<file path="src/rtl/brnch_predictor.sv">
// Purpose : 2-bit saturating-counter branch predictor with mispredict flag and counter.
// Latency : prediction is combinational (0 cycles); table/mispredict/count update on the next rising edge.
// Backpr. : none -- a prediction is always driven and every update is accepted.
//
// Ports:
//   clk, rst_n          clock (rising edge), asynchronous active-low reset
//   pred_pc / pred_taken fetch-side query and its taken guess (from table state)
//   upd_valid, upd_pc,   resolved conditional branch: PC, actual outcome and the
//   upd_taken, upd_pred  prediction originally made for it
//   mispredict          registered one-cycle pulse per wrong resolution
//   mispred_cnt         16-bit saturating mispredict count
// Optional: define BRNCH_PRED_GSHARE_EN to XOR a global history register into the index.
module brnch_predictor #(
  parameter int IDX_W = 4,
  parameter int PC_W  = 16
) (
  input  logic            clk,
  input  logic            rst_n,
  input  logic [PC_W-1:0] pred_pc,
  output logic            pred_taken,
  input  logic            upd_valid,
  input  logic [PC_W-1:0] upd_pc,
  input  logic            upd_taken,
  input  logic            upd_pred,
  output logic            mispredict,
  output logic [15:0]     mispred_cnt
);

  localparam int DEPTH = 2 ** IDX_W;

  logic [1:0]       r_tbl [DEPTH];
  logic [IDX_W-1:0] w_pred_idx;
  logic [IDX_W-1:0] w_upd_idx;
  logic [1:0]       w_cur;
  logic [1:0]       w_nxt;
  logic             w_mis;
  logic             r_mispredict;
  logic [15:0]      r_mispred_cnt;

  // Instructions are 2-byte aligned, so bit 0 and the bits above the index never
  // select an entry; PCs that differ only there share a counter.
  logic w_unused_bits;
  assign w_unused_bits = ^{pred_pc[PC_W-1:IDX_W+1], pred_pc[0],
                           upd_pc[PC_W-1:IDX_W+1], upd_pc[0]};

`ifdef BRNCH_PRED_GSHARE_EN
  logic [IDX_W-1:0] r_ghr;

  // The update index uses the current history, not the fetch-time one.
  assign w_pred_idx = pred_pc[IDX_W:1] ^ r_ghr;
  assign w_upd_idx  = upd_pc[IDX_W:1]  ^ r_ghr;

  // Shifts on the same edge as the table write, so that write sees the old history.
  always_ff @(posedge clk or negedge rst_n) begin
    if (!rst_n) begin
      r_ghr <= '0;
    end else if (upd_valid) begin
      r_ghr <= {r_ghr[IDX_W-2:0], upd_taken};
    end
  end
`else
  assign w_pred_idx = pred_pc[IDX_W:1];
  assign w_upd_idx  = upd_pc[IDX_W:1];
`endif

  // No bypass: a same-cycle update to the queried entry shows up next cycle.
  assign pred_taken = r_tbl[w_pred_idx][1];

  assign w_cur = r_tbl[w_upd_idx];

  always_comb begin
    w_nxt = w_cur;
    if (upd_taken) begin
      if (w_cur != 2'b11) w_nxt = w_cur + 2'b01;
    end else begin
      if (w_cur != 2'b00) w_nxt = w_cur - 2'b01;
    end
  end

  always_ff @(posedge clk or negedge rst_n) begin
    if (!rst_n) begin
      for (int i = 0; i < DEPTH; i++) begin
        r_tbl[i] <= 2'b01;
      end
    end else if (upd_valid) begin
      r_tbl[w_upd_idx] <= w_nxt;
    end
  end

  assign w_mis = upd_valid & (upd_taken ^ upd_pred);

  always_ff @(posedge clk or negedge rst_n) begin
    if (!rst_n) begin
      r_mispredict  <= 1'b0;
      r_mispred_cnt <= 16'h0000;
    end else begin
      r_mispredict <= w_mis;
      if (w_mis && (r_mispred_cnt != 16'hFFFF)) begin
        r_mispred_cnt <= r_mispred_cnt + 16'h0001;
      end
    end
  end

  assign mispredict  = r_mispredict;
  assign mispred_cnt = r_mispred_cnt;

endmodule

</file>
<file path="config.mk">
export PLATFORM = asap7
export DESIGN_NAME = brnch_predictor
export DESIGN_NICKNAME = d
export VERILOG_FILES = /design/src/rtl/brnch_predictor.sv
export SDC_FILE = /design/constraint.sdc
export NUM_CORES = 1
export LEC_CHECK = 0
export ABC_CLOCK_PERIOD_IN_PS = 660
export BUFFER_PORTS_ARGS = -buffer_cell BUFx2_ASAP7_75t_R
export CAP_MARGIN = 15
export CORE_MARGIN = 1
export CORE_UTILIZATION = 50
export CORNER = BC
export CTS_BUF_LIST = BUFx4_ASAP7_75t_R BUFx8_ASAP7_75t_R
export CTS_CLUSTER_SIZE = 40
export DETAILED_ROUTE_END_ITERATION = 12
export PLACE_DENSITY = 0.78
export SLEW_MARGIN = 20
export SYNTH_ARGS = -nofsm -noshare
export SYNTH_HDL_FRONTEND = slang
export SYNTH_SLANG_ARGS = --single-unit
</file>
<file path="constraint.sdc">
# times in ps, capacitances in fF
create_clock -name clk -period 660 [get_ports clk]
set_clock_uncertainty 5 [all_clocks]
set_input_delay 132 -clock clk [delete_from_list [all_inputs] [get_ports clk]]
set_output_delay 132 -clock clk [all_outputs]
set_load 2 [all_outputs]
</file>
# ---- Word level (Yosys, flattened, before mapping)
# Cells that the tools add are included.
dict set report classes {
  addsub 3
  order_cmp 3
  eq_ne 2
  mux 12
  bitwise_logic 4
  n_reduce_logical 3
}
# operator n
set op_table {}
lappend op_table {{bitwise mux 32 bit} 1}
lappend op_table {{adder 16 x 1 -> 16 bit (second input constant)} 1}
lappend op_table {{binary-select mux 2 bit (select 4 bit)} 2}
lappend op_table {{2-to-1 mux 2 bit} 8}
lappend op_table {{inequality test 16 bit (second input constant)} 1}
lappend op_table {{>= comparator 5 bit (second input constant)} 2}
lappend op_table {{inverter 4 -> 5 bit} 2}
lappend op_table {{demux 2 bit (select 4 bit)} 1}
lappend op_table {{less-than comparator 5 x 1 -> 1 bit (second input constant)} 1}
lappend op_table {{adder 2 x 1 -> 2 bit (second input constant)} 1}
lappend op_table {{logical AND 1 bit} 2}
lappend op_table {{inequality test 2 bit (second input constant)} 1}
lappend op_table {{nonzero test 2 bit} 1}
lappend op_table {{subtractor 2 x 1 -> 2 bit (second input constant)} 1}
lappend op_table {{bitwise AND 1 bit} 1}
lappend op_table {{bitwise XOR 1 bit} 1}
dict set report totals {
  reg_bits 49
  input_bits 37
  out_inout_bits 18
  word_cells 45
}

# ---- Logic depth before layout (Yosys ltp)
# Gate-level depths: netlist of run 1.
dict set report logic_depth {
  depth_word 8
  mapped_depth 10
  depth_no_buf 7
}

# ---- Worst setup path before layout of run 1
# Ideal clock, no wire load.
dict set report synth_path {
  path_kind {input port to output port}
  from {input pred_pc[1]}
  to {output pred_taken}
  arrival_time_ps 259.1
  required_ps 523.0
  path_slack_ps 263.9
  cell_stages 7
  path_buffers 2
  path_cell_list {BUFx2 -> BUFx2 -> NAND2x1 -> OA211x2 -> OR3x1 -> AND3x1 -> OR2x2}
}
dict set report synth_via {
  elab_chain_cells 4
}
# element line_no
set synth_rtl {}
lappend synth_rtl {{from (decl)} 19} ;# input logic [PC_W-1:0] pred_pc,
lappend synth_rtl {{inverter 4 -> 5 bit (implied by the code)} 67} ;# assign pred_taken = r_tbl[w_pred_idx][1];
lappend synth_rtl {{binary-select mux 2 bit (select 4 bit)} 67}
lappend synth_rtl {{2-to-1 mux 2 bit (implied by the code) (2 in series)} 67}
lappend synth_rtl {{to (decl)} 20} ;# output logic pred_taken,
# Every way passes these cells. The select of a mux whose other input is x is not followed.

# ---- Final worst setup path of run 1
# Ends and elaborated chain as after synthesis.

==> out/metrics.csv, run 1 <==
stage;metric;value;unit
sta;fmax;2.51;GHz
cells_and_area;Final Non-Filler Cells;481;
place;Port Buffers;30;
setup_path;CP Launch Type;input pin;
power_and_ir_drop;switching share of power;0.343;
logic_synthesis;Synth warnings;1;
clocking;PostCTS Resize Cnt;0;
hold_path;Min-Delay Path Class;reg2reg;
detailed_routing;WL M2;304;um
detailed_routing;total wire length;782;um
global_routing;GRT Overall Usage;0.0726;
cells_and_area;fraction of layout cells with a size suffix above 1;0.328;
setup_path;CP Data Arrival Time;262;ps
clocking;worst skew pair latency;43;ps
power_and_ir_drop;clock share of power;0.166;
power_and_ir_drop;Cell Int Power;0.000235;W
setup_path;most used cell, CP;BUFx2;
cells_and_area;fin nets;447;
power_and_ir_drop;sequential share of power;0.459;
setup_path;max incr delay on CP;28;ps
setup_path;CP delay by family, top;simple AND/OR/NAND/NOR gates;
sta;Tcrit/Tclk final;0.604;
sta;Slew HR;0.435;
clocking;Clock Pin Slew Worst Setup and Hold Paths;21;ps
power_and_ir_drop;P per Cell Area;7060;nW/um^2
sta;Sum Neg Setup Slack;0;ps
clocking;cts hold-fix bufs;0;
setup_path;CP endpoint kind;output pin;
global_routing;grt ovf;0;
detailed_routing;Pre-antenna DRT Iters;3;
power_and_ir_drop;Combinational Power Share;0.374;
sta;Least-Margin Pin Slew;181;ps
place;Placer Congestion;0.553;
global_routing;largest net degree at the start of global routing;50;
detailed_routing;highest routed layer;M5;
detailed_routing;DR vias;3142;
logic_synthesis;Post-Syn Area;45.5;sq um
clocking;setup bufs post-CTS;0;
detailed_routing;WL/cell;1.63;um
outcome;outcome;finished, final reports clean;
cells_and_area;P&R area growth vs syn;11.5;%
clocking;htree depth;2;
logic_synthesis;Avg Synthesized Cell Area;0.133;sq um
logic_synthesis;sequential-to-total area share from yosys stat;0.408;
die;Initial Util;0.507;
detailed_routing;Residual DRC;0;
power_and_ir_drop;P_sw;0.000123;W
power_and_ir_drop;VDD IR max;1590;uV
detailed_routing;Detail Route Antenna Nets;0;
sta;minimum clock period;399;ps
cells_and_area;most common cell after layout, fill and taps aside;INVx1;
power_and_ir_drop;total chip power;0.000359;W
setup_path;CP max-delay cell;OA211x2;
sta;RSZ-0062 raised after global routing;false;
job;Max-Cap Viols;0;
die;I/O pins;55;
clocking;CTS max path bufs;2;
clocking;clk root buf;BUFx4;
clocking;CTS Buf Count;5;
clocking;CTS tree;built;
setup_path;Critical Path, Cell by Cell;BUFx2, NAND2x1, OA211x2, OR3x1, AND3x1, OR2x2, BUFx2;
setup_path;Crit path required time;523;ps
cells_and_area;most frequent cells in the layout;INVx1 (53), DFFASRHQNx1 (49), TIEHIx1 (49), NAND2x1 (48), BUFx2 (30);
detailed_routing;M3 Wirelength;394;um
sta;# setup viols final;0;
logic_synthesis;Yosys cell types;32;
clocking;clk sinks;49;
die;core area;89.8;sq um
detailed_routing;Via density;6.53;
setup_path;CP bufs+invs;2;
global_routing;number of global-route vias before repair;2807;
global_routing;global-route wire length before repair;1.31;mm
setup_path;critical path class;in2out;
sta;max-slew violations;0;
setup_path;critical path peak fanout;16;
power_and_ir_drop;LEAKAGE;25.5;nW
place;Cells after DPL;473;
logic_synthesis;Yosys reg bits;49;
detailed_routing;violation count after the first detailed-route iteration;96;
die;num rows;35;
sta;Final Hold Fails;0;
die;DIE HEIGHT;11.5;um
logic_synthesis;Post-Syn Instances;343;
place;HPWL after DPL;598;um
detailed_routing;M4 Wirelength;62;um
die;full die area;133;sq um
cells_and_area;ANT cells;0;
die;Die W;11.5;um
==> layout make-up <==
class	count	area (sq um)
clock buffer	6	0.612
clock inverter	2	0.175
fill	487	39.0
inverter	54	2.38
multi-input combinational	221	22.7
sequential	49	18.6
tap	70	2.04
tie	49	2.14
timing repair buffer	30	2.19
==> per-stage QoR <==
step / setup slack [ps] / utilization / cell area (sq um) / hold WS (ps)
global route: 257 / 0.565 / 50.8 / 37.2
floorplan: 264 / - / 47.6 / 32.9
finish: 261 / 0.565 / 50.8 / 35.2
detailed placement: 261 / 0.557 / 50.0 / 35.2
global placement: 262 / 0.557 / 50.0 / 34.5
CTS: 261 / 0.565 / 50.8 / 35.3
==> registers in the layout (all words and copies together) (netlist names) <==
register / cells
r_tbl: 32
mispred_cnt: 16
mispredict: 1
==> logic make-up after synthesis <==
kind of cell	count (synthesis)	share of synthesized area
simple gates	138	0.273
xor+xnor	12	0.0423
buf+inv	72	0.0935
flops	49	0.408
compound gates	71	0.182
other cells	1	0.000960
==> worst register-to-register path, delay by kind of cell, from the launching register on <==
family	cells	stage delay, ps
AND/OR/NAND/NOR	2	59
flip-flops	1	51
AO/OA/AOI/OAI	4	130
==> cell usage after synthesis <==
cell / instances / area (sq um)
DFFASRHQNx1: 49 / 18.6
NAND2x1: 48 / 4.20
OA33x2: 1 / 0.146
AO22x2: 8 / 1.17
OR2x2: 14 / 1.22
OA22x2: 4 / 0.583
TIEHIx1: 1 / 0.0437
BUFx6f: 5 / 0.729
OAI21x1: 5 / 0.583
OR5x1: 1 / 0.117
INVx1: 53 / 2.32
NOR2x1: 7 / 0.612
OR3x2: 1 / 0.102
BUFx2: 11 / 0.802
AO21x1: 6 / 0.525
AND2x2: 15 / 1.31
OR4x1: 7 / 0.714
OA211x2: 22 / 2.57
AO32x1: 1 / 0.117
INVx2: 1 / 0.0583
AO21x2: 2 / 0.204
BUFx3: 1 / 0.0875
XOR2x2: 1 / 0.160
BUFx12f: 1 / 0.262
NAND3x1: 1 / 0.160
OR3x1: 24 / 2.10
AO22x1: 6 / 0.787
AND3x2: 1 / 0.102
AND3x1: 10 / 0.875
XNOR2x2: 11 / 1.76
OA21x2: 16 / 1.63
AND4x1: 9 / 0.919
==> worst paths after layout <==
kind	from	end	slack, ps	cells after the start
max	pred_pc[1]	pred_taken	261	7
min	mispred_cnt[15]	mispred_cnt[15]	35	1
max reg2reg	r_tbl[1]	r_tbl[25]	411	6
min reg2reg	mispred_cnt[15]	mispred_cnt[15]	35	1
max in group asynchronous	rst_n	r_tbl[30]	460	1
min in group asynchronous	rst_n	mispred_cnt[15]	111	1
==> metal layers <==
layer / vias up / GRT usage
M7: - / 0
M6: 0 / 0
M5: 0 / 0.0169
M4: 26 / 0.0122
M3: 161 / 0.151
M2: 1727 / 0.173
M1: 1228 / -
==> power groups by stage <==
stage / Sequential (W) / Clock, W / Combinational [W]
detailed placement: 0.000168 / 0 / 0.000134
floorplan: 0.000165 / 0 / 0.000115
CTS: 0.000165 / 0.0000613 / 0.000134
global placement: 0.000168 / 0 / 0.000132
finish: 0.000165 / 0.0000597 / 0.000134
global route: 0.000167 / 0.0000643 / 0.000141
No activity file was read; power rests on OpenSTA's default activity.
==> run 2, diff against run 1 <==
--- a/config.mk
+++ b/config.mk
@@ -5,7 +5,8 @@
 export SDC_FILE = /design/constraint.sdc
 export NUM_CORES = 1
 export LEC_CHECK = 0
-export ABC_CLOCK_PERIOD_IN_PS = 660
+export ABC_AREA = 1
+export ABC_CLOCK_PERIOD_IN_PS = 388
 export BUFFER_PORTS_ARGS = -buffer_cell BUFx2_ASAP7_75t_R
 export CAP_MARGIN = 15
 export CORE_MARGIN = 1
==> constraint.sdc (replaced) <==
# times in ps, capacitances in fF
create_clock -name clk -period 388 [get_ports clk]
set_clock_uncertainty 5 [all_clocks]
set_input_delay 77.6 -clock clk [delete_from_list [all_inputs] [get_ports clk]]
set_output_delay 77.6 -clock clk [all_outputs]
set_load 2 [all_outputs]
==> run 2 against run 1 <==
Compared with the run above:
- area after synthesis up 6.1%
- critical path depth up 1
- wire length up 6.6%
- register-to-register slack worse by 270 ps
- non-clock buffer count up 1
- worst setup slack worse by 170 ps
- worst hold slack worse by 1.7 ps
- sequential share of layout area down 2.6 points
- count of clock-buffer cells in the layout down 1
- flip-flop and latch count unchanged
- final area up 7.5%
- largest cell class unchanged
==> out/metrics.csv, run 2 <==
stage;metric;value;unit;change
logic_synthesis;Post-Syn Area;48.3;sq um;+6.1%
cells_and_area;# fillers;541;;+11%
logic_synthesis;sequential-to-total area share from yosys stat;0.385;;-0.0233
setup_path;Reg2Reg Setup Slack;137;ps;-274 ps
cells_and_area;fraction of layout cells with a size suffix above 1;0.167;;-0.161
detailed_routing;Pre-antenna DRT Iters;2;;-1
global_routing;GRT Overall Usage;0.0774;;+0.00481
die;Initial Util;0.508;;+0.00130
sta;Least-Margin Pin Slew;182;ps;+1.12 ps
setup_path;CP delay by family, top;compound AO/OA/AOI/OAI gates;;
setup_path;CP endpoint kind;output pin;;
logic_synthesis;largest family of logic cells by synthesized area;simple AND/OR/NAND/NOR gates;;
logic_synthesis;Compound-Gate Fraction of Synth Area;0.239;;+0.0566
setup_path;CP Data Arrival Time;215;ps;-47 ps
global_routing;global-route wire length before repair;1.40;mm;+7.1%
die;num rows;36;;+2.9%
setup_path;Crit path required time;305;ps;-218 ps
sta;Final Hold Fails;0;;unchanged
logic_synthesis;post-synth top area share;0.385;;-0.0233
cells_and_area;Final Non-Filler Cells;521;;+8.3%
detailed_routing;Detail Route Antenna Nets;0;;unchanged
outcome;outcome;finished, final reports clean;;
clocking;CTS tree;built;;
clocking;worst skew pair latency;45;ps;+2 ps
logic_synthesis;xor/xnor share of the synthesized area;0.0332;;-0.00905
place;Cells after DPL;513;;+8.5%
clocking;setup bufs post-CTS;0;;unchanged
setup_path;critical path peak fanout;9;;-7
clocking;clk sinks;49;;unchanged
power_and_ir_drop;VDD IR max;2910;uV;+82%
die;DIE HEIGHT;11.8;um;+2.5%
logic_synthesis;top post-synthesis cells by area;DFFASRHQNx1 (38%), NOR2x1 (12%), AOI21x1 (11%), INVx1 (5.7%), AND3x1 (4.3%);;
setup_path;CP bufs+invs;3;;+1
detailed_routing;WL/cell;1.60;um;-1.5%
logic_synthesis;Avg Synthesized Cell Area;0.131;sq um;-1.7%
cells_and_area;Layout Utilization;0.575;;+0.00932
sta;minimum clock period;298;ps;
die;I/O pins;55;;unchanged
cells_and_area;max reg flops;32;;unchanged
detailed_routing;Residual DRC;0;;unchanged
clocking;CTS max path bufs;2;;unchanged
setup_path;Critical Path, Cell by Cell;BUFx2, INVx1, AO21x1, AO21x1, AO21x1, NAND2x1, AO22x1, BUFx2;;
clocking;PostCTS Resize Cnt;0;;unchanged
logic_synthesis;Post-synth ARST share;1.00;;unchanged
clocking;clk root buf;BUFx4;;
global_routing;number of global-route vias before repair;3138;;+12%
power_and_ir_drop;LEAKAGE;25.7;nW;+0.67%
logic_synthesis;Most used DFF post-synth;DFFASRHQNx1;;
sta;Slew HR;0.432;;-0.00351
clocking;Clock Pin Slew Worst Setup and Hold Paths;22;ps;about the same
cells_and_area;most common cell after layout, fill and taps aside;NOR2x1;;
logic_synthesis;Yosys cell types;30;;-6.3%
cells_and_area;ANT cells;0;;unchanged
setup_path;critical path class;in2out;;
cells_and_area;most frequent cells in the layout;NOR2x1 (65), INVx1 (63), DFFASRHQNx1 (49), TIEHIx1 (49), AOI21x1 (46);;
logic_synthesis;most frequent cells after synthesis;NOR2x1 (65), INVx1 (63), DFFASRHQNx1 (49);;
setup_path;CP max-delay cell;INVx1;;
place;Port Buffers;30;;unchanged
detailed_routing;total wire length;834;um;+6.6%
sta;Sum Neg Setup Slack;0;ps;unchanged
setup_path;CP Launch Type;input pin;;
place;Placer Congestion;0.559;;+0.99%
sta;RSZ-0062 raised after global routing;false;;
logic_synthesis;Post-Syn Instances;370;;+7.9%
clocking;cts hold-fix bufs;0;;unchanged
logic_synthesis;simple-gate share of the synthesized area;0.252;;-0.0207
detailed_routing;violation count after the first detailed-route iteration;86;;-10%
job;Max-Cap Viols;0;;unchanged
sta;# setup viols final;0;;unchanged
sta;max-slew violations;0;;unchanged
setup_path;most used cell, CP;AO21x1;;
hold_path;Min-Delay Path Class;reg2reg;;
die;core area;95.0;sq um;+5.8%
sta;Tcrit/Tclk final;0.767;;
place;HPWL after DPL;652;um;+9.1%
logic_synthesis;Yosys reg bits;49;;unchanged
global_routing;largest net degree at the start of global routing;50;;unchanged
logic_synthesis;largest area contributor in the netlist;DFFASRHQNx1;;
power_and_ir_drop;P per Cell Area;12800;nW/um^2;+81%
cells_and_area;P&R area growth vs syn;13.0;%;
detailed_routing;DR vias;3286;;+4.6%
die;full die area;140;sq um;+5.0%
logic_synthesis;Adder-Cell Fraction of Synth Area;0;;unchanged
setup_path;max incr delay on CP;24;ps;-4 ps
die;Die W;11.8;um;+2.5%
clocking;htree depth;2;;unchanged
cells_and_area;fin nets;485;;+8.5%
sta;fmax;3.36;GHz;
logic_synthesis;top-count cell post-synth;NOR2x1;;
global_routing;grt ovf;0;;unchanged
detailed_routing;Via density;6.31;;-3.4%
clocking;CTS Buf Count;5;;unchanged
logic_synthesis;Synth warnings;1;;unchanged
cells_and_area;Biggest register;r_tbl;;
[run 2: changes by cell type after synthesis, sizes merged, moves of 18 or more]
cell   delta
AOI21    +46
OR3      -25
NOR2     +63
OA211    -22
INV      +18
NAND2    -22
[run 2: report_power, final]
part	total [W]	switching [W]	leakage, nW	internal (W)
registers	0.000302	0.0000537	5.85	0.000249
clock network	0.000104	0.0000674	0.576	0.0000365
logic	0.000292	0.000172	19.3	0.000119
total	0.000698	0.000293	25.7	0.000405
[run 2: worst paths after layout]
path / from / endpoint / depth (start not counted)
max: pred_pc[1] / pred_taken / 8
min: mispred_cnt[15] / mispred_cnt[15] / 1
max reg2reg: mispred_cnt[1] / mispred_cnt[6] / 6
min reg2reg: mispred_cnt[15] / mispred_cnt[15] / 1
max in group asynchronous: rst_n / r_tbl[12] / 1
min in group asynchronous: rst_n / r_tbl[3] / 1
[run 2: final cells by class]
cell class / instances / area, sq um / area share
tie: 49 / 2.14 / 0.0393
timing repair buffer: 31 / 2.33 / 0.0427
sequential: 49 / 18.6 / 0.340
clock inverter: 3 / 0.262 / 0.00481
tap: 72 / 2.10 / 0.0385
inverter: 72 / 3.34 / 0.0611
multi-input combinational: 240 / 25.3 / 0.464
clock buffer: 5 / 0.510 / 0.00935
[run 2: cell families after synthesis]
| kind of cell | Yosys count |
|---|---|
| AOI/OAI and AO/OA | 99 |
| xor gates and xnor gates | 10 |
| buffers and inverters | 80 |
| DFF | 49 |
| other | 1 |
| and+or+nand+nor | 131 |
[run 2: routing by layer]
layer,track usage,routed length (um),vias to the layer above
M4,0.0209,55,24
M5,0.0196,21,0
M1,-,-,1284
M7,0,0,-
M6,0,0,0
M3,0.166,444,145
M2,0.170,313,1833
[run 2: metrics by stage]
step	hold WS, ps	total power [W]	cell area, sq um	setup slack [ps]
2_1_floorplan	30.9	0.000549	50.4	108
3_3_place_gp	32.2	0.000592	53.7	78.1
3_5_place_dp	32.7	0.000600	53.8	79.1
4_1_cts	33.2	0.000700	54.6	90.5
5_1_grt	34.6	0.000723	54.6	83.4
6_report	33.5	0.000698	54.6	90.4
==> run 3, diff against run 2 <==
--- a/config.mk
+++ b/config.mk
@@ -5,8 +5,8 @@
 export SDC_FILE = /design/constraint.sdc
 export NUM_CORES = 1
 export LEC_CHECK = 0
-export ABC_AREA = 1
-export ABC_CLOCK_PERIOD_IN_PS = 388
+export ABC_AREA = 0
+export ABC_CLOCK_PERIOD_IN_PS = 285
 export BUFFER_PORTS_ARGS = -buffer_cell BUFx2_ASAP7_75t_R
 export CAP_MARGIN = 15
 export CORE_MARGIN = 1
==> constraint.sdc (replaced) <==
# times in ps, capacitances in fF
create_clock -name clk -period 285 [get_ports clk]
set_clock_uncertainty 5 [all_clocks]
set_input_delay 57 -clock clk [delete_from_list [all_inputs] [get_ports clk]]
set_output_delay 57 -clock clk [all_outputs]
set_load 2 [all_outputs]
==> run 3 against run 2 <==
Compared with the run above:
- global-route usage is essentially flat
- sequential power grew 27%
- critical path depth shrank 2
- cell count shrank 6.0%
- clock power grew 35%
- combinational power grew 8.2%
- register-to-register slack lost 99 ps
- worst setup slack lost 63 ps
- via count shrank 2.1%
- critical path type is now reg2out
- largest cell class unchanged
==> out/metrics.csv, run 3 (synthesized netlist as in run 1, its figures left out) <==
stage;metric;value;unit;change
outcome;outcome;finished, final reports clean;;
global_routing;grt ovf;0;;unchanged
cells_and_area;fin nets;457;;-5.8%
setup_path;max incr delay on CP;52;ps;+28 ps
clocking;PostCTS Resize Cnt;0;;unchanged
die;full die area;133;sq um;-4.7%
sta;Slew HR;0.519;;+0.0871
setup_path;CP max-delay cell;DFFASRHQNx1;;
cells_and_area;Final Non-Filler Cells;490;;-6.0%
clocking;CTS tree;built;;
cells_and_area;most common cell after layout, fill and taps aside;INVx1;;
setup_path;CP bufs+invs;1;;-2
job;Max-Cap Viols;0;;unchanged
setup_path;worst r2r src;mispred_cnt[1];;
cells_and_area;most frequent cells in the layout;INVx1 (53), DFFASRHQNx1 (49), TIEHIx1 (49), NAND2x1 (48), BUFx2 (30);;
detailed_routing;Via density;6.56;;+4.1%
global_routing;number of global-route vias before repair;3066;;-2.3%
setup_path;r2r endpoint;mispred_cnt[14];;
detailed_routing;Residual DRC;0;;unchanged
setup_path;Worst Reg2Reg Path Length in Cells;5;;-1
place;Cells after DPL;483;;-5.8%
power_and_ir_drop;LEAKAGE;26.3;nW;+2.5%
detailed_routing;Pre-antenna DRT Iters;2;;unchanged
detailed_routing;M4 Wirelength;66;um;+20%
cells_and_area;max reg flops;32;;unchanged
global_routing;GRT Overall Usage;0.0771;;-0.000306
sta;Least-Margin Pin Slew;154;ps;-27.9 ps
die;I/O pins;55;;unchanged
setup_path;critical path peak fanout;3;;-6
power_and_ir_drop;P per Cell Area;16200;nW/um^2;+27%
die;num rows;35;;-2.8%
place;Port Buffers;30;;unchanged
detailed_routing;WL/cell;1.68;um;+4.8%
detailed_routing;Detail Route Antenna Nets;0;;unchanged
power_and_ir_drop;VDD IR max;4100;uV;+41%
clocking;CTS Buf Count;5;;unchanged
setup_path;Crit path required time;223;ps;-82 ps
detailed_routing;total wire length;822;um;-1.4%
clocking;htree depth;2;;unchanged
clocking;cts hold-fix bufs;0;;unchanged
sta;max-slew violations;0;;unchanged
clocking;CTS max path bufs;2;;unchanged
clocking;worst skew pair latency;44;ps;about the same
die;Die W;11.5;um;-2.4%
cells_and_area;Biggest register;r_tbl;;
setup_path;CP endpoint kind;output pin;;
setup_path;Reg2Reg Setup Slack;38;ps;-99 ps
setup_path;CP Data Arrival Time;195;ps;-20 ps
place;HPWL after DPL;637;um;-2.3%
sta;Sum Neg Setup Slack;0;ps;unchanged
setup_path;CP Launch Type;flop;;
setup_path;critical path class;reg2out;;
global_routing;global-route wire length before repair;1.38;mm;-1.7%
die;Initial Util;0.507;;-0.00130
hold_path;Min-Delay Path Class;in2async;;
place;Placer Congestion;0.551;;-1.3%
detailed_routing;M3 Wirelength;422;um;-5.0%
setup_path;CP delay by family, top;simple AND/OR/NAND/NOR gates;;
clocking;clk sinks;49;;unchanged
detailed_routing;WL M2;311;um;-0.64%
die;DIE HEIGHT;11.5;um;-2.4%
setup_path;Critical Path, Cell by Cell;NAND2x1, OA211x2, OR3x1, AND3x1, OR2x2, BUFx2;;
cells_and_area;fraction of layout cells with a size suffix above 1;0.343;;+0.176
global_routing;largest net degree at the start of global routing;41;;-18%
sta;# setup viols final;0;;unchanged
clocking;clk root buf;BUFx4;;
sta;Final Hold Fails;0;;unchanged
clocking;Clock Pin Slew Worst Setup and Hold Paths;21;ps;about the same
cells_and_area;ANT cells;0;;unchanged
die;core area;89.8;sq um;-5.5%
cells_and_area;P&R area growth vs syn;13.5;%;
sta;minimum clock period;257;ps;
sta;fmax;3.89;GHz;
detailed_routing;violation count after the first detailed-route iteration;75;;-13%
sta;Tcrit/Tclk final;0.903;;
detailed_routing;DR vias;3216;;-2.1%
clocking;setup bufs post-CTS;0;;unchanged
sta;RSZ-0062 raised after global routing;false;;
-- run 3: cell count changes in the layout (fill, tap and decap cells not counted), sizes merged, moves of 10 or more --
cell,delta
NOR2,-63
AOI21,-46
OR3,+25
NAND2,+22
OA211,+22
INV,-20
AND3,-13
AO22,+13
OA21,+13
OR2,+13
OAI21,-11
XNOR2,+11
AND2,+10
BUF,+10
-- run 3: metal layers --
| metal | track usage | share of wire | vias to the layer above |
|---|---|---|---|
| M7 | 0 | 0 | - |
| M3 | 0.165 | 0.51 | 167 |
| M5 | 0.0194 | 0.026 | 0 |
| M2 | 0.179 | 0.38 | 1776 |
| M4 | 0.0110 | 0.080 | 26 |
| M6 | 0 | 0 | 0 |
| M1 | - | - | 1247 |
-- run 3: worst max-delay path by stage --
stage	from	end	slack (ps)	cells after the start
2_1_floorplan	pred_pc[1]	pred_taken	39	7
3_3_place_gp	upd_pc[2]	r_tbl[20]	22	8
3_5_place_dp	upd_pc[2]	r_tbl[20]	20	8
4_1_cts	r_tbl[17]	pred_taken	27	6
5_1_grt	r_tbl[17]	pred_taken	21	6
6_report	r_tbl[17]	pred_taken	28	6
-- run 3: power breakdown --
group / leakage [nW] / switching, W / total (W) / internal (W)
logic: 20.0 / 0.000146 / 0.000316 / 0.000169
clock network: 0.598 / 0.0000794 / 0.000140 / 0.0000603
registers: 5.72 / 0.0000583 / 0.000383 / 0.000325
total: 26.3 / 0.000284 / 0.000838 / 0.000554
-- run 3: cell type report --
cell class / count / area [sq um]
clock buffer: 6 / 0.685
clock inverter: 1 / 0.0875
fill: 501 / 38.1
inverter: 54 / 2.38
multi-input combinational: 221 / 22.7
sequential: 49 / 18.6
tap: 70 / 2.04
tie: 49 / 2.14
timing repair buffer: 40 / 3.12
-- run 3: stage by stage --
stage / util / worst slack [ps] / instance area, sq um / hold slack (ps) / power, W
after floorplan: - / 38.9 / 47.6 / 26.2 / 0.000648
after global placement: 0.567 / 22.1 / 50.9 / 34.5 / 0.000699
after detailed placement: 0.567 / 19.6 / 50.9 / 35.2 / 0.000706
after CTS: 0.576 / 26.7 / 51.7 / 35.3 / 0.000841
after global routing: 0.576 / 21.4 / 51.7 / 34.1 / 0.000868
final: 0.576 / 27.6 / 51.7 / 29.3 / 0.000838
